`src/rtl/fare_responder.sv`:
```
// fare_responder: card/fare-account side of the gate interface.
// Looks up a tapped card, presents the verdict, deducts FARE on strobe.
module fare_responder #(
    parameter int NUM_CARDS   = 4,
    parameter int BAL_W       = 8,
    parameter int FARE        = 3,
    parameter int INIT_BAL    = 10,
    parameter int ACK_TIMEOUT = 8
) (
    input  logic                         clk,
    input  logic                         rst_n,
    input  logic                         tap_valid,
    input  logic [$clog2(NUM_CARDS)-1:0] tap_id,
    input  logic                         load_valid,
    input  logic [$clog2(NUM_CARDS)-1:0] load_id,
    input  logic [BAL_W-1:0]             load_amt,
    input  logic                         load_active,
    input  logic                         reduce_bal,
    output logic                         nfc,
    output logic                         card_active,
    output logic                         fund_enough,
    output logic                         busy,
    output logic                         deduct_done,
    output logic                         ack_timeout,
    output logic                         tap_drop
);

    localparam int ID_W  = $clog2(NUM_CARDS);
    localparam int CNT_W = $clog2(ACK_TIMEOUT + 1);

    localparam logic [BAL_W:0]   FARE_X = (BAL_W + 1)'(FARE);
    localparam logic [BAL_W:0]   MAX_X  = {1'b0, {BAL_W{1'b1}}};
    localparam logic [BAL_W-1:0] INIT_V = BAL_W'(INIT_BAL);
    localparam logic [CNT_W-1:0] LAST_C = CNT_W'(ACK_TIMEOUT - 1);

    typedef enum logic [2:0] {
        IDLE,
        LOOKUP,
        PRESENT,
        WAIT_ACK,
        DEDUCT
    } state_t;

    state_t               state;
    logic [ID_W-1:0]      id;
    logic                 rd_phase;
    logic                 rd_active;
    logic                 rd_enough;
    logic [CNT_W-1:0]     cnt;
    logic [BAL_W-1:0]     bal [NUM_CARDS];
    logic [NUM_CARDS-1:0] active;
    logic [BAL_W:0]       sum [NUM_CARDS];
    logic                 deducting;

    assign busy      = (state != IDLE);
    assign deducting = (state == DEDUCT);

    // Transaction FSM; the card record is read into a register first,
    // then the verdict is registered onto the outputs with nfc.
    always_ff @(posedge clk) begin
        if (!rst_n) begin
            state       <= IDLE;
            id          <= '0;
            rd_phase    <= 1'b0;
            rd_active   <= 1'b0;
            rd_enough   <= 1'b0;
            cnt         <= '0;
            nfc         <= 1'b0;
            card_active <= 1'b0;
            fund_enough <= 1'b0;
            deduct_done <= 1'b0;
            ack_timeout <= 1'b0;
            tap_drop    <= 1'b0;
        end else begin
            nfc         <= 1'b0;
            deduct_done <= 1'b0;
            ack_timeout <= 1'b0;
            tap_drop    <= tap_valid && (state != IDLE);
            case (state)
                IDLE: begin
                    if (tap_valid) begin
                        id       <= tap_id;
                        rd_phase <= 1'b0;
                        state    <= LOOKUP;
                    end
                end
                LOOKUP: begin
                    if (!rd_phase) begin
                        rd_active <= active[id];
                        rd_enough <= ({1'b0, bal[id]} >= FARE_X);
                        rd_phase  <= 1'b1;
                    end else begin
                        card_active <= rd_active;
                        fund_enough <= rd_enough;
                        nfc         <= 1'b1;
                        state       <= PRESENT;
                    end
                end
                PRESENT: begin
                    if (card_active && fund_enough) begin
                        cnt   <= '0;
                        state <= reduce_bal ? DEDUCT : WAIT_ACK;
                    end else begin
                        card_active <= 1'b0;
                        fund_enough <= 1'b0;
                        state       <= IDLE;
                    end
                end
                WAIT_ACK: begin
                    if (reduce_bal) begin
                        state <= DEDUCT;
                    end else if (cnt == LAST_C) begin
                        ack_timeout <= 1'b1;
                        card_active <= 1'b0;
                        fund_enough <= 1'b0;
                        state       <= IDLE;
                    end else begin
                        cnt <= cnt + 1'b1;
                    end
                end
                DEDUCT: begin
                    deduct_done <= 1'b1;
                    card_active <= 1'b0;
                    fund_enough <= 1'b0;
                    state       <= IDLE;
                end
                default: state <= IDLE;
            endcase
        end
    end

    // Next balance per card: load and deduct combine in BAL_W+1 bits.
    // bal >= FARE was seen at lookup and loads only add, so no underflow.
    always_comb begin
        for (int i = 0; i < NUM_CARDS; i++) begin
            sum[i] = {1'b0, bal[i]};
            if (load_valid && load_id == ID_W'(i)) begin
                sum[i] = sum[i] + {1'b0, load_amt};
            end
            if (deducting && id == ID_W'(i)) begin
                sum[i] = sum[i] - FARE_X;
            end
        end
    end

    // Card records: saturating balance update and active-flag loads.
    always_ff @(posedge clk) begin
        if (!rst_n) begin
            for (int i = 0; i < NUM_CARDS; i++) begin
                bal[i] <= INIT_V;
            end
            active <= '1;
        end else begin
            for (int i = 0; i < NUM_CARDS; i++) begin
                if (sum[i] > MAX_X) begin
                    bal[i] <= MAX_X[BAL_W-1:0];
                end else begin
                    bal[i] <= sum[i][BAL_W-1:0];
                end
            end
            if (load_valid) begin
                active[load_id] <= load_active;
            end
        end
    end

endmodule

```
`config.mk`:
```
export PLATFORM = ihp-sg13g2
export DESIGN_NAME = fare_responder
export DESIGN_NICKNAME = d
export VERILOG_FILES = /design/src/rtl/fare_responder.sv
export SDC_FILE = /design/constraint.sdc
export NUM_CORES = 1
export LEC_CHECK = 0
export BUFFER_PORTS_ARGS = -buffer_cell sg13g2_buf_4
export CORE_MARGIN = 24
export CORE_UTILIZATION = 25
export CTS_CLUSTER_SIZE = 4
export DETAILED_ROUTE_END_ITERATION = 8
export MAX_ROUTING_LAYER = Metal4
export SLEW_MARGIN = 20
export SYNTH_ARGS = -nofsm -noshare
export SYNTH_HDL_FRONTEND = slang
export SYNTH_SLANG_ARGS = --single-unit
```
`constraint.sdc`:
```
create_clock -name clk -period 3.1 [get_ports clk]
set_input_delay 0.155 -clock clk [delete_from_list [all_inputs] [get_ports clk]]
set_output_delay 0.155 -clock clk [all_outputs]
set_load 0.02 [all_outputs]
```
==> metrics.md, run 1 <==
| Metric | Value |
|---|---|
| Dpl cells | 788 |
| Hold-critical path depth | 2 |
| Post-Layout Cell Count | 797 |
| Initial antenna violation count | 0 |
| Metal2 Use GR | 0.119 |
| Maximum fanout along the worst path | 8 |
| Die W | 244 um |
| Fin Hold WS | 156 ps |
| Iter 0 DRT Violations | 414 |
| DIE HEIGHT | 244 um |
| CP Capture Type | flop |
| Reg2reg setup slack | 1010 ps |
| Critical Path Source | load_amt[2] |
| DRT antenna net count | 0 |
| Seq pwr share | 0.598 |
| Core area | 37,700 um2 |
| Setup violations, final | 0 |
| Final WL | 20,200 um |
| Diode count | 0 |
| FILL cells | 2,645 |
| Share of cells above drive strength 1 | 0.0540 |
| Sw Share | 0.230 |
| Worst skew pair latency | 180 ps |
| Area Growth Syn to Fin | 5.30% |
| Final Wtd Congestion | 0.550 |
| Hold path start | tap_valid |
| Worst setup SP type | input pin |
| Max-fanout violation count | 0 |
| Via count | 5,292 |
| Yosys reg bits | 56 |
| Global routing usage on Metal3 | 0.0663 |
| # Taps | 0 |
| Cells on worst reg2reg path | 9 |
| Worst VDD drop | 3.47 mV |
| CTS tree | built |
| Remaining DRCs | 0 |
| Slew Limit Fails | 0 |
| DP Area | 9880 um2 |
| Register area share after synthesis | 0.286 |
| WHS Endpoint | tap_drop |
| Worst clock skew | 4.07 ps |
| Synth cell count leaders | nand2_1, nor2_1, a21oi_1 |
| Fin crit period | 2150 ps |
| Max-cap violations | 0 |
| Synth Warn # | 1 |
| Synthesized cell area | 9580 um2 |
| IO buf count | 24 |
| Pint | 1.34 mW |
| Least-Margin Pin Slew | 370 ps |
| CTS resizes | 0 |
| Outcome | finished clean |
| Vias in the first global route | 4,966 |
| Most common cell in the netlist | nand2_1 |
| DP HPWL | 16,200 um |
| Gr ovfl total | 0 |
| Worst Path Arrival | 2200 ps |
| RSZ-0062 raised after global routing | false |
| Die area | 59,400 um2 |
| Synth area leader | dfrbpq_1 |
| Syn Inst Count | 739 |
| H-tree level count | 3 |
| # hold bufs at CTS | 0 |
| Via-to-Cell Ratio | 6.64 |
| RR Startpoint | bal[3][1] |
| CTS max path bufs | 2 |
| DR WL/cell | 25.4 um |
| Critical Path RT | 3150 ps |
| Worst hold path class | input pin to flop |
| Rows | 51 |
| Max Clk Rate | 464 MHz |
| CTS Buf Count | 9 |
| IO Count | 25 |
| Slew margin rel. | 0.852 |
| Synthesized area per cell | 13.0 um2 |
| Netlist cell types | 38 |
| Area share of the largest cell type after synthesis | 0.286 |
| CTS sink cnt | 56 |
| Clk pin slew, worst setup/hold paths | 30 ps |
| # Post-CTS Setup Buffers | 0 |
| R2R Path End | bal[3][0] |
| Power per cell area | 172 nW/um2 |
| Root Buffer | buf_8 |
| Synth top area cells | dfrbpq_1, a21oi_1, nand2_1 |
| Comb power frac | 0.172 |
| Final Util | 0.268 |
| Crit Path Category | input pin to flop |
| Total GRT Usage | 0.0625 |
| Net Sw Power | 400 uW |
| First-pass GRT wire length | 31,600 um |
| Layer with the highest usage | Metal2 |
| Clk pwr share | 0.230 |
| Final nets | 817 |
| Metal4 Usage GRT | 0.00110 |
| Largest net degree at the start of global routing | 9 |
| Setup tns final | 0 ps |
| Ys flop type | dfrbpq_1 |
| Hold Vio Cnt, Final | 0 |
| Final worst-path cycle share | 0.695 |
| Post-route cell area | 10,100 um2 |
| Initial Util | 0.254 |
| Leak | 1740 nW |
| Drt pass-1 iters | 4 |
power groups by stage:
stage,Clock [mW],Sequential (mW),Combinational [mW]
floorplan,0,1.03,0.247
global placement,0,1.05,0.290
detailed placement,0,1.05,0.294
CTS,0.417,1.04,0.296
global route,0.446,1.04,0.332
finish,0.400,1.04,0.298
sequential cells by signal (all words and copies together) (netlist names), named ones only:
signal	count
nfc	1
ack_timeout	1
fund_enough	1
state	3
cnt	4
active	4
rd_phase	1
rd_active	1
id	2
tap_drop	1
bal	32
deduct_done	1
card_active	1
rd_enough	1
worst max-delay path, stage by stage:
cell and delay, ps:
buf_4 80, buf_1 150, buf_1 160, buf_1 180, nor2_1 80, or3_1 200, a221oi_1 230, or3_1 140
nand3_1 150, xor2_1 220, nand4_1 90, nand4_1 260, a21oi_1 110
cell usage in the layout, fill, tap and decap left out, drive strengths merged, types with 18 or more instances in the layout:
cell type and instances:
o21ai 56, and3 18, dfrbpq 56, xnor2 32, a21oi 66, nor3 26, and2 18, a21o 20
nand2 75, nand3 41, a221oi 23, nor2 69, inv 30, nand4 22, tiehi 56, buf 75
xor2 21
per-stage QoR:
stage	total power [mW]	worst slack (ps)
after floorplan	1.28	1300
after global placement	1.34	858
after detailed placement	1.34	789
after CTS	1.75	987
after global routing	1.82	745
final	1.74	947
how the worst max path moves through the flow:
stage and endpoint:
3_5_place_dp bal[3][3], 6_report bal[2][4], 2_1_floorplan bal[1][1], 3_3_place_gp bal[3][1]
5_1_grt bal[0][5], 4_1_cts bal[3][3]
cell type report:
cell class,count,area (um2),area share
repair buffers,66,653,0.0647
inverters,30,165,0.0164
tie cells,56,406,0.0403
flip-flops and latches,56,2740,0.272
multi-input cells,580,5910,0.586
clock buffers,9,212,0.0210
metal layers:
layer   wire [um]  vias up  share of wire
Metal5          0        -              0
Metal4       1010        0          0.050
Metal2      10700     2427           0.53
Metal3       8460      176           0.42
Metal1          -     2689              -
logic make-up after synthesis:
kind of cell              synth area share
DFF                                  0.286
muxes                               0.0116
buffers and inverters               0.0962
AOI/OAI and AO/OA                    0.189
and+or+nand+nor                      0.336
xor gates and xnor gates            0.0803
other                             0.000757
(Power assumes the default switching activity.)
==> run 2: changes to the inputs <==
==> constraint.sdc (replaced) <==
create_clock -name clk -period 2.16 [get_ports clk]
set_input_delay 0.108 -clock clk [delete_from_list [all_inputs] [get_ports clk]]
set_output_delay 0.108 -clock clk [all_outputs]
set_load 0.02 [all_outputs]
==> metrics.md, run 2 (synthesized netlist as in run 1, its figures left out) <==
| Metric | Value |
|---|---|
| Outcome | finished clean (unchanged) |
| Max reg flops | 32 (unchanged) |
| Final WL | 20,800 um (was 20,200 um) |
| Iter 0 DRT Violations | 473 (was 414) |
| Setup tns final | 0 ps (unchanged) |
| FILL cells | 2,653 (was 2,645) |
| Remaining DRCs | 0 (unchanged) |
| DR WL/cell | 25.5 um (was 25.4 um) |
| Critical Path RT | 2210 ps (was 3150 ps) |
| Via-to-Cell Ratio | 6.63 (was 6.64) |
| Total GRT Usage | 0.0651 (was 0.0625) |
| Worst clock skew | 4.92 ps (was 4.07 ps) |
| Metal4 wire length | 1320 um (was 1010 um) |
| Setup violations, final | 0 (unchanged) |
| Largest net degree at the start of global routing | 9 (unchanged) |
| Drt pass-1 iters | 5 (was 4) |
| Final worst-path cycle share | 0.935 |
| CTS max path bufs | 2 (unchanged) |
| Place WS | 108 ps (was 789 ps) |
| Crit Path Category | flop to flop (was input pin to flop) |
| Cells along the critical path | or2_1 > a221oi_1 > nor2_1 > a221oi_1 > a21oi_1 > nor4_2 > nand4_1 > nand4_1 > buf_4 > nand4_1 (was buf_4 > buf_1 > buf_1 > buf_1 > nor2_1 > or3_1 > a221oi_1 > or3_1 > nand3_1 > xor2_1 > nand4_1 > nand4_1 > a21oi_1) |
| Hold Vio Cnt, Final | 0 (unchanged) |
| Worst-path cell with the longest stage delay | a221oi_1 (was nand4_1) |
| Sequential cell area | 2740 um2 (unchanged) |
| Biggest regs | bal (32), active (4), cnt (4) (unchanged) |
| Metal3 wire len | 8440 um (was 8460 um) |
| Vias in the first global route | 5,116 (was 4,966) |
| Max Clk Rate | 495 MHz |
| Clk pin slew, worst setup/hold paths | 40 ps (was 30 ps) |
| IO buf count | 24 (unchanged) |
| IO Count | 25 (unchanged) |
| # Taps | 0 (unchanged) |
| Final nets | 838 (was 817) |
| Fin crit period | 2020 ps |
| Die area | 59,400 um2 (unchanged) |
| Worst Path Arrival | 2070 ps (was 2200 ps) |
| Leak | 1730 nW (was 1740 nW) |
| Leading cell type in the layout, fill and taps excluded | nand2_1 (unchanged) |
| Share of cells above drive strength 1 | 0.0599 (was 0.0540) |
| DIE HEIGHT | 244 um (unchanged) |
| Design Power | 2.50 mW (was 1.74 mW) |
| Worst hold path class | input pin to flop (unchanged) |
| Area of the multi-input gates | 5920 um2 (was 5910 um2) |
| DP HPWL | 16,400 um (was 16,200 um) |
| Max-fanout violation count | 0 (unchanged) |
| Initial antenna violation count | 0 (unchanged) |
| Power per cell area | 244 nW/um2 (was 172 nW/um2) |
| Gr ovfl total | 0 (unchanged) |
| Critical path's top delay family | simple AND/OR/NAND/NOR gates (unchanged) |
| First-pass GRT wire length | 32,800 um (was 31,600 um) |
| Worst setup SP type | flop (was input pin) |
| Commonest non-fill, non-tap cells in the layout | nand2_1, nor2_1, a21oi_1 (unchanged) |
| H-tree level count | 3 (unchanged) |
| RSZ-0062 raised after global routing | false (unchanged) |
| Die W | 244 um (unchanged) |
| Diode count | 0 (unchanged) |
| Via count | 5,423 (was 5,292) |
| Largest Register | bal (unchanged) |
| Worst VDD drop | 4.06 mV (was 3.47 mV) |
| Core area | 37,700 um2 (unchanged) |
| Max-cap violations | 0 (unchanged) |
| WP buf/inv | 1 (was 4) |
| CTS sink cnt | 56 (unchanged) |
| CTS tree | built (unchanged) |
| Rows | 51 (unchanged) |
| CTS Buf Count | 9 (unchanged) |
| DRT Metal2 WL | 11,100 um (was 10,700 um) |
| CP max stage delay | 270 ps (was 260 ps) |
| Initial Util | 0.254 (unchanged) |
| Maximum fanout along the worst path | 8 (unchanged) |
| Worst skew pair latency | 180 ps (about the same) |
| Final Util | 0.273 (was 0.268) |
| Final Wtd Congestion | 0.545 (was 0.550) |
| Root Buffer | buf_8 (unchanged) |
| Slew Limit Fails | 0 (unchanged) |
| DRT antenna net count | 0 (unchanged) |
| Slew margin rel. | 0.840 (was 0.852) |
| Setup ws final | 139 ps (was 947 ps) |
| Least-Margin Pin Slew | 402 ps (was 370 ps) |
| CP dominant cell by count | nand4_1 (was buf_1) |
| Area Growth Syn to Fin | 7.21% (was 5.30%) |
| CP Capture Type | flop (unchanged) |
run 2: cell type report:
type                    count  share of cell area
multi-input cells         580               0.576
flip-flops and latches     56               0.267
repair buffers             87              0.0804
tie cells                  56              0.0396
clock buffers               9              0.0207
inverters                  30              0.0161
run 2: where the power goes:
| group | internal [mW] | switching (mW) |
|---|---|---|
| sequential | 1.45 | 0.0454 |
| combinational | 0.171 | 0.269 |
| clock | 0.307 | 0.260 |
run 2: metrics by stage:
step,cell area (um2),hold WS [ps],cells
2_1_floorplan,9980,204,794
3_3_place_gp,9980,273,802
3_5_place_dp,9980,269,802
4_1_cts,10200,85.0,811
5_1_grt,10300,75.0,818
6_report,10300,101,818
run 2: repair_timing:
action	4_1_cts	5_1_grt
setup endpoints to repair	0	15
setup buffers	0	7
resized for setup	0	1
hold buffers	0	0
run 2: per-layer routing:
| layer | vias to the layer above | share of wire | GRT usage |
|---|---|---|---|
| Metal5 | - | 0 | - |
| Metal4 | 0 | 0.063 | 0.00228 |
| Metal3 | 252 | 0.40 | 0.0685 |
| Metal2 | 2432 | 0.53 | 0.124 |
| Metal1 | 2739 | - | - |
run 2: worst paths after layout:
path / end / start / slack (ps) / depth (start not counted)
max: bal[0][1] / bal[0][1] / 140 / 10
min: card_active / rst_n / 100 / 2
max reg2reg: bal[0][1] / bal[0][1] / 140 / 10
min reg2reg: cnt[3] / cnt[3] / 290 / 2
==> run 3: changes to the inputs <==
--- a/config.mk
+++ b/config.mk
@@ -7,10 +7,11 @@
 export LEC_CHECK = 0
 export BUFFER_PORTS_ARGS = -buffer_cell sg13g2_buf_4
 export CORE_MARGIN = 24
-export CORE_UTILIZATION = 25
+export CORE_UTILIZATION = 64
 export CTS_CLUSTER_SIZE = 4
 export DETAILED_ROUTE_END_ITERATION = 8
 export MAX_ROUTING_LAYER = Metal4
+export PLACE_DENSITY = 0.83
 export SLEW_MARGIN = 20
 export SYNTH_ARGS = -nofsm -noshare
 export SYNTH_HDL_FRONTEND = slang
==> constraint.sdc (replaced) <==
create_clock -name clk -period 2.16 [get_ports clk]
set_input_delay 0.108 -clock clk [delete_from_list [all_inputs] [get_ports clk]]
set_output_delay 0.108 -clock clk [all_outputs]
set_load 0.1 [all_outputs]
==> metrics.md, run 3 (synthesized netlist as in run 1, its figures left out) <==
| Metric | Value |
|---|---|
| Fin crit period | 2020 ps (about the same) |
| IO Count | 25 (unchanged) |
| Commonest non-fill, non-tap cells in the layout | nand2_1, nor2_1, a21oi_1 (unchanged) |
| Initial Util | 0.671 (was 0.254) |
| Worst Path Arrival | 2110 ps (was 2070 ps) |
| Fin Hold WS | 42.4 ps (was 101 ps) |
| Max reg flops | 32 (unchanged) |
| CTS tree | built (unchanged) |
| Hold Vio Cnt, Final | 0 (unchanged) |
| CTS Buf Count | 9 (unchanged) |
| DP HPWL | 15,800 um (was 16,400 um) |
| Metal2 Use GR | 0.224 (was 0.124) |
| Diode count | 0 (unchanged) |
| Die area | 29,000 um2 (was 59,400 um2) |
| RR Startpoint | bal[3][1] (was bal[0][1]) |
| Critical Path RT | 2260 ps (was 2210 ps) |
| Reg2reg setup slack | 140 ps (about the same) |
| Final nets | 840 (was 838) |
| Largest Register | bal (unchanged) |
| IO buf count | 24 (unchanged) |
| Via count | 5,536 (was 5,423) |
| Post-Layout Cell Count | 820 (was 818) |
| Global routing usage on Metal3 | 0.148 (was 0.0685) |
| Final Wtd Congestion | 0.608 (was 0.545) |
| First-pass GRT wire length | 31,600 um (was 32,800 um) |
| FILL cells | 718 (was 2,653) |
| Max Clk Rate | 496 MHz (was 495 MHz) |
| Max-fanout violation count | 0 (unchanged) |
| Biggest regs | bal (32), active (4), cnt (4) (unchanged) |
| DR WL/cell | 24.1 um (was 25.5 um) |
| Setup ws final | 145 ps (was 139 ps) |
| R2R Path End | bal[3][7] (was bal[0][1]) |
| Crit Path Category | flop to flop (unchanged) |
| Power per cell area | 230 nW/um2 (was 244 nW/um2) |
| DIE HEIGHT | 170 um (was 244 um) |
| H-tree level count | 3 (unchanged) |
| Remaining DRCs | 0 (unchanged) |
| # Taps | 0 (unchanged) |
| Cells on worst reg2reg path | 10 (unchanged) |
| Iter 0 DRT Violations | 471 (was 473) |
| Via-to-Cell Ratio | 6.75 (was 6.63) |
| Root Buffer | buf_4 (was buf_8) |
| Place WS | 147 ps (was 108 ps) |
| Design Power | 2.34 mW (was 2.50 mW) |
| Maximum fanout along the worst path | 8 (unchanged) |
| Clk pin slew, worst setup/hold paths | 70 ps (was 40 ps) |
| CP Capture Type | flop (unchanged) |
| CTS sink cnt | 56 (unchanged) |
| Leading cell type in the layout, fill and taps excluded | nand2_1 (unchanged) |
| Leak | 299 nW (was 1730 nW) |
| Max-cap violations | 0 (unchanged) |
| Rows | 31 (was 51) |
| Worst hold path class | input pin to flop (unchanged) |
| Die W | 170 um (was 244 um) |
| Worst setup SP type | flop (unchanged) |
| Total GRT Usage | 0.127 (was 0.0651) |
| Outcome | finished clean (unchanged) |
| CTS max path bufs | 2 (unchanged) |
| Vias in the first global route | 5,179 (was 5,116) |
| Area of the multi-input gates | 5910 um2 (was 5920 um2) |
| Worst clock skew | 13.5 ps (was 4.92 ps) |
| Metal4 Usage GRT | 0.00421 (was 0.00228) |
| Hold-critical path depth | 2 (unchanged) |
| Least-Margin Pin Slew | 343 ps (was 402 ps) |
| Dpl cells | 798 (was 802) |
| Hold path start | rst_n (unchanged) |
| Largest net degree at the start of global routing | 9 (unchanged) |
| Final worst-path cycle share | 0.933 (was 0.935) |
| Area Growth Syn to Fin | 6.36% (was 7.21%) |
| Final WL | 19,800 um (was 20,800 um) |
| Setup violations, final | 0 (unchanged) |
| Slew Limit Fails | 0 (unchanged) |
| WHS Endpoint | bal[3][1] (was card_active) |
| Slew margin rel. | 0.863 (was 0.840) |
| Drt pass-1 iters | 5 (unchanged) |
| Core area | 14,300 um2 (was 37,700 um2) |
| Layer with the highest usage | Metal2 (unchanged) |
| # hold bufs at CTS | 0 (unchanged) |
| Share of cells above drive strength 1 | 0.0598 (was 0.0599) |
| Gr ovfl total | 0 (unchanged) |
| Worst skew pair latency | 240 ps (was 180 ps) |
| Sequential cell area | 2750 um2 (was 2740 um2) |
| Initial antenna violation count | 0 (unchanged) |
| Worst VDD drop | 3.33 mV (was 4.06 mV) |
| DRT antenna net count | 0 (unchanged) |
[run 3: layout make-up]
cell class                 instances  area share
inverter                          30      0.0162
sequential                        56       0.270
timing repair buffer              89      0.0815
tie                               56      0.0399
clock buffer                       9      0.0128
multi-input combinational        580       0.580
[run 3: how the worst max path moves through the flow]
stage	from	endpoint	slack (ps)
finish	bal[3][1]	bal[3][7]	140
CTS	bal[3][1]	bal[3][5]	140
global placement	load_amt[1]	bal[3][0]	220
floorplan	load_amt[2]	bal[1][1]	410
detailed placement	load_amt[1]	bal[2][0]	150
global route	bal[3][1]	bal[3][7]	-20
[run 3: stage by stage]
step	util	instance area (um2)	TNS, ps
floorplan	-	9980	0
global placement	0.696	9950	0
detailed placement	0.696	9950	0
CTS	0.706	10100	0
global route	0.713	10200	-19.8
finish	0.713	10200	0
[run 3: timing repair]
| action | 4_1_cts | 5_1_grt |
|---|---|---|
| gates resized for setup | 0 | 3 |
| endpoints found under the setup margin | 0 | 13 |
| endpoints found under the hold margin | 0 | 0 |
| setup buffers | 0 | 13 |
[run 3: where the power goes]
part | switching (mW) | total [mW] | internal (mW)
clock network | 0.240 | 0.395 | 0.155
registers | 0.0489 | 1.49 | 1.44
logic | 0.287 | 0.458 | 0.171
[run 3: routing by layer]
layer	vias up	wire length, um
Metal1	2734	-
Metal2	2553	9560
Metal3	249	8790
Metal4	0	1410
Metal5	-	0
[run 3: worst max-delay path, cell delays in order, from the launching register on]
cell,delay [ps]
dfrbpq_2,250
a22oi_1,180
o21ai_1,160
a221oi_1,220
xnor2_1,110
a21o_1,170
nor4_2,240
buf_1,140
nand3_1,130
xnor2_1,120
a221oi_1,150
